$ cat src/rtl/clk_monitor.sv
// Measures the period of an asynchronous monitored clock in system-clock cycles.
// Flags out-of-window and stopped clocks, and reports lock after a run of good periods.
module clk_monitor #(
  parameter int CNT_W      = 16,
  parameter int PERIOD_MIN = 4,
  parameter int PERIOD_MAX = 6,
  parameter int TIMEOUT    = 64,
  parameter int LOCK_COUNT = 4
) (
  input  logic             clk,
  input  logic             rst,
  input  logic             mon_clk_i,
  input  logic             enable_i,
  input  logic             clear_i,
  output logic [CNT_W-1:0] period_o,
  output logic             period_valid_o,
  output logic             too_fast_o,
  output logic             too_slow_o,
  output logic             stopped_o,
  output logic             locked_o,
  output logic [CNT_W-1:0] edge_cnt_o
);

  localparam int RUN_W = $clog2(LOCK_COUNT + 1);
  localparam logic [CNT_W-1:0] MIN_C     = CNT_W'(PERIOD_MIN);
  localparam logic [CNT_W-1:0] MAX_C     = CNT_W'(PERIOD_MAX);
  localparam logic [CNT_W-1:0] TIMEOUT_C = CNT_W'(TIMEOUT);
  localparam logic [RUN_W-1:0] LOCK_C    = RUN_W'(LOCK_COUNT);

  typedef enum logic [1:0] {IDLE, ACQUIRE, MEASURE} state_t;

  state_t           state, state_nxt;
  logic             s1, s2, s3;
  logic             rise;
  logic [CNT_W-1:0] cnt, cnt_nxt, cnt_inc;
  logic [RUN_W-1:0] run, run_nxt, run_inc;
  logic             locked_nxt;
  logic [CNT_W-1:0] period_nxt, edge_nxt;
  logic             valid_nxt;
  logic             set_fast, set_slow, set_stop;

  // The rise lags the real edge by a constant 2-3 cycles, which cancels out of periods.
  assign rise    = s2 & ~s3;
  assign cnt_inc = (cnt == '1) ? cnt : cnt + 1'b1;
  assign run_inc = (run == LOCK_C) ? run : run + 1'b1;

  // NOTE: every signal gets a default at the top of always_comb so no path leaves it
  // unassigned; an unassigned path would infer a latch.
  always_comb begin
    state_nxt  = state;
    cnt_nxt    = cnt;
    run_nxt    = run;
    locked_nxt = locked_o;
    period_nxt = period_o;
    edge_nxt   = edge_cnt_o;
    valid_nxt  = 1'b0;
    set_fast   = 1'b0;
    set_slow   = 1'b0;
    set_stop   = 1'b0;

    if (!enable_i) begin
      state_nxt  = IDLE;
      cnt_nxt    = '0;
      run_nxt    = '0;
      locked_nxt = 1'b0;
    end else begin
      unique case (state)
        IDLE: begin
          cnt_nxt    = '0;
          run_nxt    = '0;
          locked_nxt = 1'b0;
          state_nxt  = ACQUIRE;
        end
        ACQUIRE: begin
          if (rise) begin
            cnt_nxt   = CNT_W'(1);
            state_nxt = MEASURE;
          end else if (cnt == TIMEOUT_C) begin
            set_stop = 1'b1;
            cnt_nxt  = '0;
          end else begin
            cnt_nxt = cnt_inc;
          end
        end
        MEASURE: begin
          // A rise landing on the timeout cycle is still a valid measurement.
          if (rise) begin
            period_nxt = cnt;
            valid_nxt  = 1'b1;
            edge_nxt   = edge_cnt_o + 1'b1;
            cnt_nxt    = CNT_W'(1);
            if (cnt < MIN_C) begin
              set_fast   = 1'b1;
              run_nxt    = '0;
              locked_nxt = 1'b0;
            end else if (cnt > MAX_C) begin
              set_slow   = 1'b1;
              run_nxt    = '0;
              locked_nxt = 1'b0;
            end else begin
              run_nxt = run_inc;
              if (run_inc == LOCK_C) locked_nxt = 1'b1;
            end
          end else if (cnt == TIMEOUT_C) begin
            set_stop   = 1'b1;
            run_nxt    = '0;
            locked_nxt = 1'b0;
            cnt_nxt    = '0;
            state_nxt  = ACQUIRE;
          end else begin
            cnt_nxt = cnt_inc;
          end
        end
        default: state_nxt = IDLE;
      endcase
    end
  end

  // NOTE: sequential state uses non-blocking assignments so every flop samples
  // pre-edge values, independent of statement order.
  always_ff @(posedge clk) begin
    if (rst) begin
      state          <= IDLE;
      s1             <= 1'b0;
      s2             <= 1'b0;
      s3             <= 1'b0;
      cnt            <= '0;
      run            <= '0;
      period_o       <= '0;
      period_valid_o <= 1'b0;
      too_fast_o     <= 1'b0;
      too_slow_o     <= 1'b0;
      stopped_o      <= 1'b0;
      locked_o       <= 1'b0;
      edge_cnt_o     <= '0;
    end else begin
      state          <= state_nxt;
      s1             <= mon_clk_i;
      s2             <= s1;
      s3             <= s2;
      cnt            <= cnt_nxt;
      run            <= run_nxt;
      period_o       <= period_nxt;
      period_valid_o <= valid_nxt;
      // Sticky flags: a set in the same cycle as clear_i wins.
      too_fast_o     <= set_fast | (too_fast_o & ~clear_i);
      too_slow_o     <= set_slow | (too_slow_o & ~clear_i);
      stopped_o      <= set_stop | (stopped_o & ~clear_i);
      locked_o       <= locked_nxt;
      edge_cnt_o     <= edge_nxt;
    end
  end

endmodule
$ cat config.mk
export PLATFORM = asap7
export DESIGN_NAME = clk_monitor
export DESIGN_NICKNAME = d
export VERILOG_FILES = /design/src/rtl/clk_monitor.sv
export SDC_FILE = /design/constraint.sdc
export NUM_CORES = 1
export LEC_CHECK = 0
export ABC_AREA = 1
export BUFFER_PORTS_ARGS = -buffer_cell BUFx2_ASAP7_75t_R
export CORE_ASPECT_RATIO = 0.7
export CORE_MARGIN = 1
export CORE_UTILIZATION = 45
export CORNER = BC
export DETAILED_ROUTE_END_ITERATION = 10
export GPL_TIMING_DRIVEN = 0
export HOLD_SLACK_MARGIN = 3.0
export PLACE_DENSITY = 0.77
export SYNTH_ARGS = -nofsm -noshare
export SYNTH_HDL_FRONTEND = slang
export SYNTH_SLANG_ARGS = --single-unit
$ cat constraint.sdc
# times in ps, capacitances in fF
create_clock -name clk -period 240 [get_ports clk]
set_clock_uncertainty 15 [all_clocks]
set_input_delay 12 -clock clk [delete_from_list [all_inputs] [get_ports clk]]
set_output_delay 12 -clock clk [all_outputs]
set_load 0.5 [all_outputs]
==> run summary, run 1 <==
========================================================================================
Wirelength per Cell                                                             1.723 µm
Gate power share                                                                    5.1%
Total congestion overflow                                                              0
Slack of the worst reg-to-reg path                                                 10 ps
Flip-flop and latch count after synthesis                                             61
Final sum of negative setup slack                                                   0 ps
Pleak                                                                         0.03783 µW
# rows                                                                                32
Core area                                                                      107.8 µm²
M2 Wirelength                                                                     418 µm
GR Util All Layers                                                                7.694%
Final critical-path required period                                             230.4 ps
Ratio of total power to cell area                                           12750 mW/mm²
CTS tree                                                                            done
Final count of negative-setup-slack endpoints                                          0
Number of instances on the worst hold path                                             5
Number of warnings issued by yosys                                                     1
Starting DRT DRC Count                                                                59
Clk Latency, worst-skew pair                                                       46 ps
First-pass GRT wire length                                                       1512 µm
Distinct cell type count after synthesis                                              29
Most used standard cells in the synthesized netlist                         INVx1_ASAP7_75t_R, DFFHQNx1_ASAP7_75t_R, NAND2x1_ASAP7_75t_R
Combined buffer and inverter count along the critical path                             3
Worst Path Arrival                                                                250 ps
Nature of the critical path endpoint                                                flop
Count of buffers inserted at the top-level ports                                      41
Leading register cell type out of synthesis                                 DFFHQNx1_ASAP7_75t_R
Synthesized cell area                                                          49.46 µm²
Sequential fraction of design power                                                52.6%
Share of final-layout standard cells stronger than drive strength 1               33.06%
Crit Path Class                                                             flop to flop
Amount of wire on M4 after detailed routing                                        89 µm
Area growth syn-to-layout                                                         16.16%
Final routed wirelength across all metal layers                                   939 µm
Floorplan die width                                                             14.53 µm
Kind of launch point of the worst setup path                                        flop
Number of endpoints with negative hold slack in the final report                       0
Most frequent cell after synthesis                                          INVx1_ASAP7_75t_R
Initial cell density of the core                                                  45.89%
Beginning of the worst register-to-register path                                 cnt[15]
CP Max Fanout                                                                         10
Root buf cell                                                               BUFx4_ASAP7_75t_R
Area used by multi-input combinational logic                                   27.19 µm²
Cells on worst reg2reg path                                                           10
Clock-pin transition on the worst setup and hold timing paths                      14 ps
Beginning of the worst hold path                                                     rst
Max Root-Sink Buffers                                                                  2
Family with the most delay on the worst path                                buffers and inverters
Library cell occupying the most area in the post-synthesis netlist          DFFHQNx1_ASAP7_75t_R
Slowest CP cell                                                             DFFHQNx2_ASAP7_75t_R
Number of H-tree levels                                                                3
Top cells by area in the synthesized netlist                                DFFHQNx1_ASAP7_75t_R, NAND2x1_ASAP7_75t_R, NOR2x1_ASAP7_75t_R
First-pass detailed-route iteration total                                              4
Number of nets in the layout                                                         483
Floorplan die height                                                            10.77 µm
Number of CTS-inserted buffers                                                         9
Number of vias per cell                                                            6.371
Half-perimeter wire length after placement                                      725.4 µm
Post-Synthesis Cells                                                                 412
Required time of the worst setup path                                             259 ps
Switching power as a share of total power                                         21.80%
Average instance area after synthesis                                         0.1200 µm²
Highest attainable clock frequency                                              4341 MHz
Worst Hold Endpoint                                                             locked_o
Maximum VDD drop                                                                 3614 µV
Slew headroom                                                                     81.54%
Area enclosed by the die boundary                                              156.5 µm²
Post-Route Hold Slack                                                           7.062 ps
Number of vias in the routed layout                                                 3472
Area of all sequential standard cells                                          17.88 µm²
M3 Routed Length                                                                  405 µm
Hold WC Path Type                                                           input pin to flop
Cell internal power dissipation                                                 572.6 µW
Final weighted congestion in routability-driven placement                         0.5400
Run status                                                                  finished clean
Number of nets in the synthesized netlist                                            417
Reg-to-Reg End                                                                   cnt[14]
Number of design rule violations left after detail routing                             0
Pin count of the biggest net entering global routing                                  11
Post-synthesis async set-or-reset flop share                                          0%
Number of inserted filler cells in the final layout                                  545
Proportion of netlist area held by the largest area contributor                   35.97%
Share of total power in the clock network                                          42.3%
Biggest cell delay along the critical path                                         54 ps
Portion of the post-synthesis area used by sequential elements                    35.97%
Number of antenna-violating nets in the routed design                                  0
Ports                                                                                 42
Net load switching power                                                        159.6 µW
Cells along the critical path                                               NAND2x1 -> NOR2x1 -> NAND2x1 -> INVx2 -> AOI21x1 -> BUFx3 -> INVx2 -> AOI21x1 -> NAND2x1 -> AOI21x1
Number of global-route vias before repair                                           3225
Antenna cell count                                                                     0
Transition time at the pin with the least slew margin                           59.07 ps
Final Max Tran Viols                                                                   0
RSZ-0062 raised after global routing                                                  no
Number of clock sinks                                                                 61
Portion of the clock cycle consumed by the worst path in the final layout         95.99%
Maximum Capacitance Violations                                                         0
========================================================================================
==> cells in the final DEF (no fill, tap or decap), drive strengths merged <==
cell type  instances
OA21              37
AO32               3
XOR2               4
AOI22              1
AOI21             29
AND2              17
INV               81
OR2                2
DFFHQN            61
AO21              10
NAND2             49
NOR3               8
NAND3             11
OR3                2
AND3              17
AND4               2
OA211              1
NOR2              47
AOI211             2
AND5               1
OR4                5
BUF               80
OAI21             11
==> routing by layer <==
metal	GRT usage, %	part of all wire [%]
M6	0	0.11
M3	13.27	43
M4	3.657	9.5
M7	0	0
M2	18.52	45
M5	2.263	2.7
==> logic make-up (layout without fill, tap and decap cells) <==
group	count (synthesis)	after routing	synth area share, %
buffers and inverters	92	161	9.316
AOI/OAI and AO/OA	94	94	20.78
and+or+nand+nor	161	161	32.64
xor gates and xnor gates	4	4	1.297
DFF	61	61	35.97
==> final cells by class <==
class / instances / share of cell area (%)
Buffer: 11 / 1.827
Inverter: 81 / 6.269
Multi-Input combinational cell: 259 / 47.34
Sequential cell: 61 / 31.12
Clock buffer: 14 / 3.020
Tap cell: 64 / 3.249
Timing Repair Buffer: 55 / 7.183
==> worst max path at each step <==
stage             start            to  slack (ps)  cells past startpoint
6_report        cnt[15]       cnt[14]          10                     10
4_1_cts        state[0]  period_o[15]           3                      8
3_3_place_gp     cnt[0]        cnt[8]         -14                      9
5_1_grt         cnt[15]        cnt[9]           2                     10
2_1_floorplan    cnt[0]        cnt[8]           5                      9
3_5_place_dp     cnt[0]        cnt[8]         -16                      9
==> tightest hold or removal path: cells and delay by family <==
kind                   cells  cell delay (ps)
buffers and inverters      2               24
AND/OR/NAND/NOR            2               30
AO/OA/AOI/OAI              1               12
==> state kept, by name, summed over array words and instances (netlist names), 2 cells and up <==
name        cells
state           2
period_o       16
run             3
cnt            16
edge_cnt_o     16
==> timing repair <==
action / in CTS / in global routing
setup endpoints to repair: 12 / 21
pin swaps: 1 / 1
hold endpoints to repair: 27 / 0
resized for setup: 3 / 7
gates cloned: 0 / 0
hold buffers: 10 / 0
setup buffers: 1 / 3
==> stage by stage <==
stage / power, µW / instance area (µm²) / setup slack, ps / instances / utilization [%]
3_3_place_gp: 431.0 / 54.31 / -13.88 / 517 / 50.39
4_1_cts: 733.0 / 56.96 / 3.191 / 542 / 52.85
6_report: 732.3 / 57.45 / 9.630 / 545 / 53.30
3_5_place_dp: 431.2 / 54.31 / -15.58 / 517 / 50.39
2_1_floorplan: 425.4 / 49.46 / 4.912 / 412 / -
5_1_grt: 745.8 / 57.45 / 2.346 / 545 / 53.30
==> power groups by stage <==
| stage | registers [µW] | logic, µW | clock network, µW |
|---|---|---|---|
| floorplan | 398 | 27.1 | 0 |
| global placement | 399 | 32.5 | 0 |
| detailed placement | 399 | 32.7 | 0 |
| CTS | 385 | 36.5 | 311 |
| global route | 385 | 38.7 | 322 |
| finish | 385 | 37.2 | 310 |
Note: power is estimated with default switching activity, not from simulation.
==> run 2, diff against run 1 <==
--- a/config.mk
+++ b/config.mk
@@ -11,10 +11,12 @@
 export CORE_MARGIN = 1
 export CORE_UTILIZATION = 45
 export CORNER = BC
+export CTS_CLUSTER_SIZE = 30
 export DETAILED_ROUTE_END_ITERATION = 10
 export GPL_TIMING_DRIVEN = 0
 export HOLD_SLACK_MARGIN = 3.0
-export PLACE_DENSITY = 0.77
+export PLACE_DENSITY = 0.78
+export SETUP_SLACK_MARGIN = 5.0
 export SYNTH_ARGS = -nofsm -noshare
 export SYNTH_HDL_FRONTEND = slang
 export SYNTH_SLANG_ARGS = --single-unit
==> run 2 against run 1 <==
Against the previous run:
- final area is 1.8% higher
- sequential cell count is the same
- register-to-register slack better by 4 ps
- via count rose by 1.6%
- clock-buffer cell count up 1
- first-iteration DRC count grew 54%
- worst setup slack improved by 4.0 ps
- final cell count up 1.7%
- combinational power up 2%
- critical path type unchanged
==> run summary, run 2 (synthesis results as in run 1) <==
========================================================================================
Final weighted congestion in routability-driven placement                         0.5398
Initial cell density of the core                                                  45.89%
Area of all sequential standard cells                                          17.90 µm²
Half-perimeter wire length after placement                                      725.4 µm
Floorplan die height                                                            10.77 µm
Final count of negative-setup-slack endpoints                                          0
Number of design rule violations left after detail routing                             0
Final critical-path required period                                             226.4 ps
Floorplan die width                                                             14.53 µm
Kind of launch point of the worst setup path                                        flop
Hold WC Path Type                                                           input pin to flop
Registers with the most flip-flops                                          cnt: 16 flops, edge_cnt_o: 16 flops, period_o: 16 flops
Antenna cell count                                                                     0
CP Max Fanout                                                                         10
Number of vias per cell                                                            6.366
Number of nets in the layout                                                         490
Starting DRT DRC Count                                                                91
Clock-pin transition on the worst setup and hold timing paths                      16 ps
Maximum VDD drop                                                                 4047 µV
Max Root-Sink Buffers                                                                  2
Crit Path Class                                                             flop to flop
Share of final-layout standard cells stronger than drive strength 1               34.69%
Worst Path Arrival                                                                254 ps
RSZ-0062 raised after global routing                                                  no
Number of antenna-violating nets in the routed design                                  0
Slew headroom                                                                     81.43%
Number of CTS-inserted buffers                                                         9
Required time of the worst setup path                                             267 ps
Number of clock sinks                                                                 61
Number of inserted filler cells in the final layout                                  539
First-pass detailed-route iteration total                                              3
First-pass GRT wire length                                                       1523 µm
Portion of the clock cycle consumed by the worst path in the final layout         94.32%
Final Power                                                                     776.8 µW
Ports                                                                                 42
Number of H-tree levels                                                                3
Count of buffers inserted at the top-level ports                                      41
Ratio of total power to cell area                                           13280 mW/mm²
Final routed wirelength across all metal layers                                   949 µm
Number of endpoints with negative hold slack in the final report                       0
Most frequent cells in the layout                                           INVx1_ASAP7_75t_R, BUFx2_ASAP7_75t_R, DFFHQNx1_ASAP7_75t_R, NAND2x1_ASAP7_75t_R, NOR2x1_ASAP7_75t_R
Pin count of the biggest net entering global routing                                  11
Run status                                                                  finished clean
GR Util All Layers                                                                7.702%
Root buf cell                                                               BUFx4_ASAP7_75t_R
# rows                                                                                32
Wirelength per Cell                                                             1.713 µm
Core area                                                                      107.8 µm²
Clk Latency, worst-skew pair                                                       46 ps
Highest attainable clock frequency                                              4418 MHz
CTS tree                                                                            done
Area enclosed by the die boundary                                              156.5 µm²
Area used by multi-input combinational logic                                   27.19 µm²
Beginning of the worst hold path                                                     rst
Startpoint of the most critical setup path                                        cnt[5]
Final Max Tran Viols                                                                   0
Number of global-route vias before repair                                           3327
Total congestion overflow                                                              0
Number of vias in the routed layout                                                 3527
Post-Route Hold Slack                                                           5.458 ps
Most common cell after layout, fill and taps aside                          INVx1_ASAP7_75t_R
Maximum Capacitance Violations                                                         0
Pleak                                                                         0.03934 µW
Post-route core utilization                                                       54.26%
Beginning of the worst register-to-register path                                  cnt[5]
Area growth syn-to-layout                                                         18.25%
Transition time at the pin with the least slew margin                           59.44 ps
Nature of the critical path endpoint                                                flop
========================================================================================
==> run 2: cell types whose count changed in the layout (fill, tap and decap cells not counted), moves of 2 or more <==
cell,delta
DFFHQNx2_ASAP7_75t_R,+2
DFFHQNx1_ASAP7_75t_R,-2
INVx3_ASAP7_75t_R,+2
BUFx3_ASAP7_75t_R,+6
BUFx4f_ASAP7_75t_R,+2
==> run 2: routing by layer <==
layer | track usage, % | wire length [µm] | part of all wire (%) | vias up
M6 | 0 | 0 | 0 | 0
M4 | 2.793 | 78 | 8.2 | 33
M7 | 0 | 0 | 0 | -
M5 | 2.373 | 27 | 2.8 | 0
M1 | - | - | - | 1450
M2 | 18.99 | 430 | 45 | 1889
M3 | 13.49 | 412 | 43 | 155
==> run 2: worst paths after layout <==
kind,slack [ps],end,depth (start not counted)
max,14,cnt[8],8
min,5,locked_o,5
max reg2reg,14,cnt[8],8
min reg2reg,19,s2,1
==> run 2: worst max-delay path, cell delays in order, from the launching register on <==
cell and delay, ps:
DFFHQNx1_ASAP7_75t_R 51, NOR2x1_ASAP7_75t_R 24, NAND3x2_ASAP7_75t_R 29, NOR3x1_ASAP7_75t_R 21, NAND2x1_ASAP7_75t_R 17, OAI21x1_ASAP7_75t_R 14, BUFx6f_ASAP7_75t_R 21, OAI21x1_ASAP7_75t_R 15
AOI21x1_ASAP7_75t_R 10
==> run 2: final cells by class <==
type | count | share of cell area, %
tap | 64 | 3.191
clock buffer | 15 | 3.441
multi-input combinational | 259 | 46.50
buffer | 11 | 1.845
sequential | 61 | 30.62
clock inverter | 1 | 0.1247
inverter | 81 | 6.183
timing repair buffer | 62 | 8.103
==> run 2: what timing repair did <==
action | 4_1_cts | 5_1_grt
hold endpoints to repair | 27 | 0
setup buffers | 3 | 8
hold buffers | 10 | 0
setup endpoints to repair | 16 | 17
pin swaps | 1 | 1
gates resized for setup | 5 | 9
==> run 2: stage by stage <==
step / area [µm²] / instances / TNS [ps] / setup WS, ps
floorplan: 49.46 / 412 / 0 / 5.009
global placement: 54.31 / 517 / -133.9 / -14.93
detailed placement: 54.31 / 517 / -157.0 / -17.36
CTS: 57.52 / 546 / 0 / 6.056
global route: 58.48 / 554 / 0 / 6.765
finish: 58.48 / 554 / 0 / 13.63
==> run 2: report_power, final <==
part           leakage [µW]  switching [µW]  internal (µW)  total (µW)
combinational        0.0272            24.0           13.9        38.0
sequential           0.0104            1.12            384         385
clock               0.00172             145            210         354
